File: config.mk
export PLATFORM = ihp-sg13g2
export DESIGN_NAME = ram_port_arbiter
export DESIGN_NICKNAME = d
export VERILOG_FILES = /design/src/rtl/ram_port_arbiter.sv
export SDC_FILE = /design/constraint.sdc
export NUM_CORES = 1
export LEC_CHECK = 0
export BUFFER_PORTS_ARGS = -buffer_cell sg13g2_buf_2
export CORE_ASPECT_RATIO = 1.1
export CORE_UTILIZATION = 44
export DETAILED_ROUTE_END_ITERATION = 12
export PLACE_DENSITY_LB_ADDON = 0.2
export SETUP_SLACK_MARGIN = 0.05
export SYNTH_ARGS = -nofsm -noshare
export SYNTH_HDL_FRONTEND = slang
export SYNTH_SLANG_ARGS = --single-unit
File: constraint.sdc
create_clock -name clk -period 0.97 [get_ports clk]
set_input_delay 0.097 -clock clk [delete_from_list [all_inputs] [get_ports clk]]
set_output_delay 0.097 -clock clk [all_outputs]
set_load 0.01 [all_outputs]
File: src/rtl/ram_port_arbiter.sv
// Round-robin arbiter sharing one DMA/RAM port between NREQ requesters, one transaction at a time.
// Optional DMA completion timeout enabled by defining RAM_ARB_TIMEOUT_EN.
module ram_port_arbiter #(
    parameter int unsigned NREQ    = 3,
    parameter int unsigned AW      = 16,
    parameter int unsigned DW      = 8,
    parameter int unsigned TIMEOUT = 255
) (
    input  logic                 clk,
    input  logic                 RST,
    input  logic [NREQ-1:0]      req,
    input  logic [NREQ-1:0]      we,
    input  logic [NREQ*AW-1:0]   addr,
    input  logic [NREQ*DW-1:0]   wdata,
    output logic [NREQ-1:0]      grant,
    output logic [NREQ-1:0]      done,
    output logic [DW-1:0]        rdata,
    output logic                 err,
    output logic [AW-1:0]        ram_address,
    output logic [DW-1:0]        ram_data_in,
    output logic                 ram_read,
    output logic                 ram_write,
    input  logic [DW-1:0]        ram_data_out,
    input  logic                 ram_done_read,
    input  logic                 ram_done_write
);

    localparam int unsigned IW = (NREQ > 1) ? $clog2(NREQ) : 1;
    localparam int unsigned CW = 8;

    localparam logic [1:0] IDLE = 2'd0;
    localparam logic [1:0] BUSY = 2'd1;
    localparam logic [1:0] DONE = 2'd2;

    // Elaboration-time range checks on the parameters.
    if (NREQ < 2 || NREQ > 8) begin : gBadNreq
        $error("ram_port_arbiter: NREQ must be 2..8");
    end
    if (TIMEOUT < 1 || TIMEOUT > 255) begin : gBadTimeout
        $error("ram_port_arbiter: TIMEOUT must be 1..255");
    end

    logic [1:0]      state, stateNext;
    logic [IW-1:0]   idx, idxNext;
    logic [IW-1:0]   ptr, ptrNext;
    logic            weL, weNext;
    logic [NREQ-1:0] grantNext, doneNext;
    logic [DW-1:0]   rdataNext;
    logic            errNext;
    logic [AW-1:0]   addrNext;
    logic [DW-1:0]   dataNext;
    logic            readNext, writeNext;
    logic            anyReq;
    logic            matchDone;
    logic [IW-1:0]   idxInc;
    int              pickIdx;
`ifdef RAM_ARB_TIMEOUT_EN
    logic [CW-1:0]   cnt, cntNext;
`endif

    // First requester at or after ptr, wrapping modulo NREQ.
    always_comb begin
        anyReq  = 1'b0;
        pickIdx = 0;
        for (int i = 0; i < int'(NREQ); i++) begin
            if (!anyReq && req[(int'(ptr) + i) % int'(NREQ)]) begin
                anyReq  = 1'b1;
                pickIdx = (int'(ptr) + i) % int'(NREQ);
            end
        end
    end

    assign idxInc    = (idx == IW'(NREQ - 1)) ? '0 : idx + 1'b1;
    assign matchDone = weL ? ram_done_write : ram_done_read;

    always_comb begin
        stateNext = state;
        idxNext   = idx;
        ptrNext   = ptr;
        weNext    = weL;
        grantNext = grant;
        doneNext  = '0;
        errNext   = 1'b0;
        rdataNext = rdata;
        addrNext  = ram_address;
        dataNext  = ram_data_in;
        readNext  = ram_read;
        writeNext = ram_write;
`ifdef RAM_ARB_TIMEOUT_EN
        cntNext   = cnt;
`endif
        case (state)
            IDLE: begin
                grantNext = '0;
                addrNext  = '0;
                dataNext  = '0;
                readNext  = 1'b0;
                writeNext = 1'b0;
                if (anyReq) begin
                    stateNext = BUSY;
                    idxNext   = IW'(pickIdx);
                    weNext    = we[pickIdx];
                    addrNext  = addr[pickIdx*AW +: AW];
                    dataNext  = wdata[pickIdx*DW +: DW];
                    grantNext = NREQ'(1) << pickIdx;
                    readNext  = ~we[pickIdx];
                    writeNext = we[pickIdx];
`ifdef RAM_ARB_TIMEOUT_EN
                    cntNext   = '0;
`endif
                end
            end
            BUSY: begin
                if (matchDone) begin
                    stateNext = DONE;
                    doneNext  = grant;
                    readNext  = 1'b0;
                    writeNext = 1'b0;
                    if (!weL) begin
                        rdataNext = ram_data_out;
                    end
                end
`ifdef RAM_ARB_TIMEOUT_EN
                // Abandon the transaction: report it as done with err, skip the DONE state.
                else if (cnt == CW'(TIMEOUT - 1)) begin
                    stateNext = IDLE;
                    doneNext  = grant;
                    errNext   = 1'b1;
                    readNext  = 1'b0;
                    writeNext = 1'b0;
                    addrNext  = '0;
                    dataNext  = '0;
                    ptrNext   = idxInc;
                end else begin
                    cntNext = cnt + 1'b1;
                end
`endif
            end
            DONE: begin
                stateNext = IDLE;
                grantNext = '0;
                addrNext  = '0;
                dataNext  = '0;
                ptrNext   = idxInc;
            end
            default: begin
                stateNext = IDLE;
                grantNext = '0;
                readNext  = 1'b0;
                writeNext = 1'b0;
            end
        endcase
    end

    always_ff @(posedge clk or negedge RST) begin
        if (!RST) begin
            state       <= IDLE;
            idx         <= '0;
            ptr         <= '0;
            weL         <= 1'b0;
            grant       <= '0;
            done        <= '0;
            rdata       <= '0;
            err         <= 1'b0;
            ram_address <= '0;
            ram_data_in <= '0;
            ram_read    <= 1'b0;
            ram_write   <= 1'b0;
`ifdef RAM_ARB_TIMEOUT_EN
            cnt         <= '0;
`endif
        end else begin
            state       <= stateNext;
            idx         <= idxNext;
            ptr         <= ptrNext;
            weL         <= weNext;
            grant       <= grantNext;
            done        <= doneNext;
            rdata       <= rdataNext;
            err         <= errNext;
            ram_address <= addrNext;
            ram_data_in <= dataNext;
            ram_read    <= readNext;
            ram_write   <= writeNext;
`ifdef RAM_ARB_TIMEOUT_EN
            cnt         <= cntNext;
`endif
        end
    end

endmodule

==> flow_summary.yaml, run 1 <==
floorplanning:
  die_h_um: 144
  core_area_um2: 10500
  tap_cells: 0
  die_x_um: 134
  dieArea_um2: 19300
  pin_count: 131
  num_rows: 28
  start_util: 0.455
worst_hold_path:
  whs_path_depth: 3
  hold_path_class: "in2reg"
  hp-start: "addr[43]"
  hold-path-endpoint: "ram_address[11]$_DFFE_PN0P_"
route:
  wl_metal3_um: 5180
  wl_metal2_um: 6700
  drc: 0
  vias_per_cell: 5.51
  drt-pass1-iter-count: 4
  vias: 2755
  wl_metal4_um: 311
  ant_nets: 0
  wl_per_cell_um: 24.4
  wl_um: 12200
  drtIter0Drc: 169
logic_synthesis:
  synth.avg_cell_area_um2: 15.3
  synth.area.top_cells: "dfrbpq_1 (48%), o21ai_1 (11%), nand2_1 (8.8%), a221oi_1 (7.6%), nor2_1 (4.3%)"
  yosysTopAreaCell: "dfrbpq_1"
  ys_seq_area_frac: 0.483
  ys_ff_latch: 47
  synthCells: 311
  synth_top_cell_area_share: 0.483
  synth_area_um2: 4760
  synthDistinctLibCells: 25
  syn-num-nets: 401
  yosys_warnings: 1
power:
  clockPowerShare: 0.105
  swShare: 0.282
  seqPwrFrac: 0.510
  comb_power_share: 0.386
  p_int_mw: 5.79
  ir_drop_uv: 16700
  p_switching_mw: 2.28
  cellLeakagePower_nw: 272
  powerDensity_nw_per_um2: 1190
  p_total_mw: 8.07
clock_network:
  path_clk_slew_ns: 0.05
  cts_tree: "built"
  clock_sinks: 47
  clock_latency_ns: 0.23
  htree_levels: 3
  cts_made_buffers: 9
  cts_buffer_depth: 2
  cts_hold_buf: 0
  root_buffer: "buf_4"
cells_and_area:
  fin_area_um2: 6770
  syn_to_final_growth_pct: 42.0
  fin_cells: 500
  final_cell_mix: "buf_2 (135), nand2_1 (58), o21ai_1 (58)"
  layout_commonest_cell: "buf_2"
  utilization: 0.647
  drive_above_1_share: 0.388
  antenna_cells: 0
  layout.nets: 586
placement:
  dpl.hpwl_um: 9800
  dpl_cell_area_um2: 6270
  buffer_ports.inserted: 129
  dp_cells: 470
  gp_congestion: 0.542
flow_run:
  drv_cap: 0
timing:
  max_freq_mhz: 887
  fin_ws_ns: -0.157
  fin_crit_sh: 1.16
  setup_viol: 29
  slew_violations: 0
  timing_worst_slew_pin_value_ns: 0.230
  slew_headroom: 0.908
  hold_viol: 0
  fin_crit_ns: 1.13
  drv_fanout: 0
  rsz0062_at_grt: "true"
  fin_skew_ns: 0.00774
  setup_tns_ns: -2.71
grt:
  grt_max_degree: 9
  grt_pass1_vias: 2738
  grt_pass1_wl_um: 18100
  grt_use_total: 0.0832
  overflow: 0
  grt_antenna_before_repair: 0
setup_path:
  rr_worst_depth: 8
  rr_startpoint: "ptr[0]$_DFFE_PN0P_"
  startpoint_type: "flop"
  path_class: "reg2reg"
  required_ns: 1.08
  ff2ff_setup_slack_ns: -0.16
  endpoint_kind: "flop"
  crit_arrival_ns: 1.24
  worstReg2RegEnd: "ram_address[8]$_DFFE_PN0P_"
  worstPathMaxFanout: 8
run_status:
  outcome: "finished with violations"
  failed_checks: "setup timing"
## through the flow
| stage | hold slack, ns | setup slack [ns] |
|---|---|---|
| 5_1_grt | 0.0244 | -0.223 |
| 6_report | 0.0503 | -0.157 |
| 4_1_cts | 0.0406 | -0.104 |
| 3_3_place_gp | 0.277 | -0.0995 |
| 2_1_floorplan | 0.194 | -0.0296 |
| 3_5_place_dp | 0.280 | -0.143 |
## state kept, by name, indices dropped and copies added, names as in the netlist, 2 cells and up
register     count
grant            3
idx              2
ram_data_in      8
ram_address     16
rdata            8
ptr              2
state            2
done             3
## area by class of cell
type	instances	area (um2)
multi-input cells	213	2120
clock inverters	1	5.44
repair buffers	196	2010
fillers	571	3700
inverters	28	152
clock buffers	14	167
tie cells	1	7.26
flip-flops and latches	47	2310
## critical path: stages, from the launching register on
cell      delay [ns]
dfrbpq_2        0.20
nand3b_1        0.13
and3_2          0.16
buf_8           0.09
buf_16          0.07
buf_1           0.07
a221oi_1        0.14
o21ai_1         0.07
o21ai_1         0.08
## power by group through the flow
| stage | Clock [mW] | Combinational, mW | Sequential, mW |
|---|---|---|---|
| after CTS | 0.868 | 2.90 | 4.11 |
| after global placement | 0 | 2.77 | 4.13 |
| final | 0.845 | 3.11 | 4.11 |
| after detailed placement | 0 | 2.84 | 4.14 |
| after floorplan | 0 | 1.49 | 4.24 |
| after global routing | 0.946 | 3.41 | 4.18 |
## worst max path at each step
stage | endpoint | start | slack [ns] | cells after the start
global placement | ram_data_in[6]$_DFFE_PN0P_ | ptr[1]$_DFFE_PN0P_ | -0.1 | 6
finish | ram_address[8]$_DFFE_PN0P_ | ptr[0]$_DFFE_PN0P_ | -0.16 | 8
CTS | ram_data_in[6]$_DFFE_PN0P_ | ptr[1]$_DFFE_PN0P_ | -0.10 | 8
floorplan | ram_data_in[4]$_DFFE_PN0P_ | ptr[0]$_DFFE_PN0P_ | -0.03 | 7
global route | ram_data_in[6]$_DFFE_PN0P_ | ptr[0]$_DFFE_PN0P_ | -0.22 | 6
detailed placement | ram_data_in[5]$_DFFE_PN0P_ | ptr[1]$_DFFE_PN0P_ | -0.14 | 6
## per-layer routing
| metal | share of wire | GRT usage | up-vias |
|---|---|---|---|
| Metal1 | - | - | 1466 |
| Metal2 | 0.55 | 0.211 | 1216 |
| Metal4 | 0.026 | 0.00163 | 0 |
| Metal3 | 0.42 | 0.128 | 73 |
| Metal5 | 0 | 0 | - |
## repair_timing
| action | CTS | global route |
|---|---|---|
| pin swaps | 17 | 24 |
| setup endpoints to repair | 31 | 39 |
| setup buffers | 7 | 9 |
| resized for setup | 12 | 24 |
## cells in the mapped netlist
cell,number
nand2_1,58
nand3b_1,1
buf_1,12
o21ai_1,58
nand3_1,2
a21o_1,1
a221oi_1,25
nor2_1,28
nor3_2,1
mux2_1,10
buf_8,1
and2_1,7
buf_4,2
a21oi_1,4
nor2_2,1
dfrbpq_1,47
nand2b_1,6
nor2b_1,4
nor3_1,2
and3_1,2
buf_16,2
buf_2,5
tielo,1
or2_1,3
inv_1,28
## kinds of logic (layout without fill, tap and decap cells)
family	Yosys count	after routing	synth area share
muxes	10	10	0.0381
DFF	47	47	0.483
buffers and inverters	50	239	0.0899
AOI/OAI and AO/OA	88	88	0.197
and+or+nand+nor	115	115	0.190
other	1	1	0.00152
(Power assumes the default switching activity.)
==> run 2: changes to the inputs <==
PLACE_DENSITY = 0.84   (was unset)
PLACE_DENSITY_LB_ADDON = unset   (was 0.2)
==> run 2 against run 1 <==
  * The run still ends with setup timing unresolved
  * Routed wire length is 0.26% higher
  * Register-to-register slack better by 0.05 ns
  * Sequential share of layout area increased by 0.97 points
  * Critical path depth unchanged
  * Combinational power is 5% lower
  * Design area fell by 2.7%
  * Global-route usage grew 0.29 points
  * Flip-flop and latch count is the same
  * Critical endpoint is now ram_data_in[4]$_DFFE_PN0P_
  * Clock-buffer cell count up 1
  * Largest power group unchanged
  * First-iteration DRC count is 27% higher
==> flow_summary.yaml, run 2 (synthesized netlist as in run 1, its figures left out) <==
clock_network:
  cts_tree: "built"
  htree_levels: 3
  clock_sinks: 47
  cts_made_buffers: 9
  clock_latency_ns: 0.24
  path_clk_slew_ns: 0.05
  cts_hold_buf: 0
  root_buffer: "buf_4"
  cts_buffer_depth: 2
route:
  vias: 2763
  wl_um: 12200
  drc: 0
  drtIter0Drc: 215
  wl_metal4_um: 301
  highest_layer: "Metal5"
  ant_nets: 0
  drt-pass1-iter-count: 4
  wl_metal2_um: 6660
  wl_metal3_um: 5260
  vias_per_cell: 5.58
  wl_per_cell_um: 24.7
setup_path:
  startpoint_type: "flop"
  crit_arrival_ns: 1.20
  critPathBufInv: 3
  cp_slowest_stage_delay_ns: 0.21
  crit_slowest_cell: "dfrbpq_2"
  startpoint: "ptr[1]$_DFFE_PN0P_"
  required_ns: 1.09
  crit_chain: "buf_8 > a21oi_2 > or2_1 > nand3_1 > buf_8 > buf_1 > o21ai_1 > o21ai_1"
  rr_startpoint: "ptr[1]$_DFFE_PN0P_"
  endpoint_kind: "flop"
  path_class: "reg2reg"
  worstPathMaxFanout: 6
  critical_path.top_delay_family: "buffers and inverters"
timing:
  timing_worst_slew_pin_value_ns: 0.234
  fin_skew_ns: 0.00582
  hold_viol: 0
  fin_crit_ns: 1.08
  setup_viol: 30
  fin_ws_ns: -0.109
  setup_tns_ns: -2.40
  slew_violations: 0
  slew_headroom: 0.907
  fin_crit_sh: 1.11
  rsz0062_at_grt: "true"
  drv_fanout: 0
  max_freq_mhz: 927
grt:
  grt_antenna_before_repair: 0
  grt_pass1_wl_um: 18900
  grt_pass1_vias: 2837
  grt_use_total: 0.0861
  grt_max_degree: 9
  overflow: 0
power:
  p_total_mw: 7.94
  cellLeakagePower_nw: 289
  ir_drop_uv: 13200
  powerDensity_nw_per_um2: 1210
placement:
  dpl.hpwl_um: 9910
  dp_cells: 468
  buffer_ports.inserted: 129
  gp_congestion: 0.541
cells_and_area:
  fin_cells: 495
  utilization: 0.629
  regArea_um2: 2310
  top_register: "ram_address"
  layout.nets: 580
  drive_above_1_share: 0.364
  final_cell_mix: "buf_2 (146), nand2_1 (58), o21ai_1 (58)"
  syn_to_final_growth_pct: 38.2
  layout_commonest_cell: "buf_2"
  antenna_cells: 0
  multi_input_area_um2: 2040
  reg_top3: "ram_address: 16 flops, ram_data_in: 8 flops, rdata: 8 flops"
  largest_reg_flops: 16
  fillCellCount: 544
run_status:
  outcome: "finished with violations"
  failed_checks: "setup timing"
floorplanning:
  num_rows: 28
  dieArea_um2: 19300
  core_area_um2: 10500
  pin_count: 131
  die_x_um: 134
  start_util: 0.455
  tap_cells: 0
  die_h_um: 144
flow_run:
  drv_cap: 0
worst_hold_path:
  hold_path_class: "in2async"
[run 2: routing by layer]
metal | up-vias | track usage
Metal1 | 1450 | -
Metal2 | 1240 | 0.219
Metal3 | 71 | 0.133
Metal4 | 2 | 0
Metal5 | - | 0
[run 2: worst register-to-register path: cells and delay by family (launching register included)]
family | cells | stage delay [ns]
flip-flops | 1 | 0.21
AND/OR/NAND/NOR | 2 | 0.23
buffers and inverters | 3 | 0.28
AO/OA/AOI/OAI | 3 | 0.23
[run 2: power by group]
group	internal (mW)	switching (mW)
clock network	0.414	0.440
registers	3.82	0.305
logic	1.48	1.48
[run 2: repair_timing]
action	in CTS	in global routing
gates cloned	0	0
setup buffers	8	4
pin swaps	7	13
setup endpoints to repair	36	40
gates resized for setup	12	11
[run 2: per-stage QoR]
stage	hold WS (ns)	setup slack, ns	area, um2
after floorplan	0.194	-0.0296	4770
after global placement	0.276	-0.0843	6170
after detailed placement	0.280	-0.152	6170
after CTS	0.0512	-0.0728	6470
after global routing	0.0406	-0.188	6590
final	0.0562	-0.109	6590
[run 2: path summary, 6_finish.rpt]
kind	cells past startpoint	to	slack [ns]
worst max-delay path	8	ram_data_in[4]$_DFFE_PN0P_	-0.11
worst min-delay path	1	ram_address[0]$_DFFE_PN0P_	0.06
worst max register to register	8	ram_data_in[4]$_DFFE_PN0P_	-0.11
worst min register to register	2	ram_data_in[1]$_DFFE_PN0P_	0.29
max in group asynchronous	3	grant[0]$_DFFE_PN0N_	0.53
min in group clk	2	rdata[3]$_DFFE_PN0P_	0.06
[run 2: area by class of cell]
cell class              instances  share of cell area
clock buffers                  15              0.0264
clock inverters                 1            0.000826
inverters                      28              0.0231
multi-input cells             213               0.309
flip-flops and latches         47               0.350
tie cells                       1             0.00110
repair buffers                190               0.289
==> run 3: changes to the inputs <==
CORE_UTILIZATION = 41   (was 44)
PLACE_DENSITY = 0.76   (was 0.84)
REMOVE_ABC_BUFFERS = 1   (was unset)
clock period = 1.1 ns   (was 0.97 ns; I/O delays follow)
==> run 3 against run 2 <==
  * The flow now finishes without violations
  * Final cell count fell by 1.6%
  * Largest power group unchanged
  * Design area fell by 2.3%
  * Clock power fell by 21%
  * Highest routed layer unchanged
  * Non-clock buffer count fell by 2
  * First-iteration DRC count rose by 4.2%
  * Critical path depth fell by 2
  * Die area rose by 5.4%
  * Combinational power fell by 11%
  * Worst setup slack improved by 0.13 ns
  * Clock skew rose by 0.00070 ns
  * Core utilization fell by 5.5 points
  * Critical path type unchanged
==> flow_summary.yaml, run 3 (synthesized netlist as in run 1, its figures left out) <==
run_status:
  outcome: "completed"
timing:
  rsz0062_at_grt: "true"
  slew_headroom: 0.911
  slew_violations: 0
  drv_fanout: 0
  fin_crit_sh: 0.980
  fin_crit_ns: 1.08
  setup_viol: 0
  timing_worst_slew_pin_value_ns: 0.224
  hold_viol: 0
  max_freq_mhz: 928
  fin_skew_ns: 0.00652
clock_network:
  clock_latency_ns: 0.23
  cts_tree: "built"
  cts_hold_buf: 0
  path_clk_slew_ns: 0.05
  root_buffer: "buf_4"
  clock_sinks: 47
  cts_buffer_depth: 2
  cts_made_buffers: 9
  htree_levels: 3
setup_path:
  path_class: "reg2reg"
  ff2ff_setup_slack_ns: 0.02
  startpoint_type: "flop"
  crit_arrival_ns: 1.17
  rr_startpoint: "ptr[1]$_DFFE_PN0P_"
  endpoint_kind: "flop"
  worstReg2RegEnd: "ram_address[12]$_DFFE_PN0P_"
  startpoint: "ptr[1]$_DFFE_PN0P_"
  rr_worst_depth: 6
  required_ns: 1.20
  worstPathMaxFanout: 8
grt:
  overflow: 0
  grt_use_total: 0.0836
  grt_pass1_wl_um: 19000
  grt_max_degree: 9
  grt_antenna_before_repair: 0
  grt_pass1_vias: 2848
flow_run:
  drv_cap: 0
route:
  vias: 2806
  wl_per_cell_um: 25.8
  drtIter0Drc: 224
  drc: 0
  wl_um: 12600
  ant_nets: 0
  vias_per_cell: 5.76
  drt-pass1-iter-count: 4
floorplanning:
  tap_cells: 0
  dieArea_um2: 20400
  pin_count: 131
  die_x_um: 138
  start_util: 0.425
  num_rows: 29
  core_area_um2: 11200
  die_h_um: 148
power:
  comb_power_share: 0.379
  p_switching_mw: 1.98
  seqPwrFrac: 0.523
  cellLeakagePower_nw: 337
  clockPowerShare: 0.097
  ir_drop_uv: 10900
  p_int_mw: 4.95
  powerDensity_nw_per_um2: 1080
  swShare: 0.286
  p_total_mw: 6.93
worst_hold_path:
  whs_path_depth: 2
  hp-start: "ram_data_out[1]"
  hold-path-endpoint: "rdata[1]$_DFFE_PN0P_"
  hold_path_class: "in2reg"
cells_and_area:
  top_register: "ram_address"
  syn_to_final_growth_pct: 35.1
  largest_reg_flops: 16
  fin_area_um2: 6440
  regArea_um2: 2310
  layout.nets: 578
  reg_top3: "ram_address: 16 flops, ram_data_in: 8 flops, rdata: 8 flops"
  fillCellCount: 638
  final_cell_mix: "buf_2 (143), nand2_1 (58), o21ai_1 (58)"
  drive_above_1_share: 0.355
  antenna_cells: 0
  utilization: 0.574
  multi_input_area_um2: 2050
  layout_commonest_cell: "buf_2"
placement:
  dpl.hpwl_um: 9980
  gp_congestion: 0.571
  buffer_ports.inserted: 129
  dpl_cell_area_um2: 6050
[run 3: cell types whose count changed in the layout (fill, tap and decap cells not counted), sizes merged]
cell	change
buf	-8
[run 3: timing repair]
item / CTS / global route
pin swaps: 7 / 30
endpoints found under the setup margin: 26 / 30
resized for setup: 7 / 23
setup buffers: 7 / 9
[run 3: through the flow]
stage,setup slack [ns],std cells,hold WS (ns),setup TNS [ns]
after floorplan,-0.232,289,0.207,-7.62
after global placement,0.0301,462,0.274,0
after detailed placement,-0.0700,462,0.279,-0.198
after CTS,0.0421,479,0.0669,0
after global routing,-0.0480,487,0.0595,-0.275
final,0.0225,487,0.0703,0
[run 3: power by group through the flow]
stage / Combinational (mW) / Sequential (mW) / Clock [mW]
floorplan: 1.05 / 3.80 / 0
global placement: 2.32 / 3.63 / 0
detailed placement: 2.39 / 3.64 / 0
CTS: 2.47 / 3.62 / 0.696
global route: 2.90 / 3.69 / 0.760
finish: 2.63 / 3.63 / 0.674
[run 3: cell type report]
class	instances	share of cell area
Inverter	28	0.0237
Clock buffer	9	0.0203
Multi-Input combinational cell	213	0.318
Sequential cell	47	0.358
Tie cell	1	0.00113
Clock inverter	1	0.000846
Timing Repair Buffer	188	0.277
[run 3: how the worst max path moves through the flow]
stage | slack (ns) | end | cells past startpoint
6_report | 0.02 | ram_address[12]$_DFFE_PN0P_ | 6
5_1_grt | -0.05 | ram_read$_DFFE_PN0P_ | 7
4_1_cts | 0.04 | ram_address[12]$_DFFE_PN0P_ | 8
3_5_place_dp | -0.07 | ram_address[12]$_DFFE_PN0P_ | 6
3_3_place_gp | 0.03 | ram_address[8]$_DFFE_PN0P_ | 6
2_1_floorplan | -0.23 | ram_address[0]$_DFFE_PN0P_ | 5
[run 3: metal layers]
metal / vias to the layer above / track usage / routed length (um)
Metal1: 1447 / - / -
Metal3: 87 / 0.126 / 5520
Metal5: - / 0 / 1
Metal4: 2 / 0.00512 / 489
Metal2: 1270 / 0.217 / 6570
[run 3: critical path, stage by stage (launching register included)]
cell and delay (ns):
dfrbpq_2 0.21, nand2b_2 0.13, and3_2 0.15, buf_8 0.11, a221oi_1 0.15, o21ai_1 0.09, o21ai_1 0.11
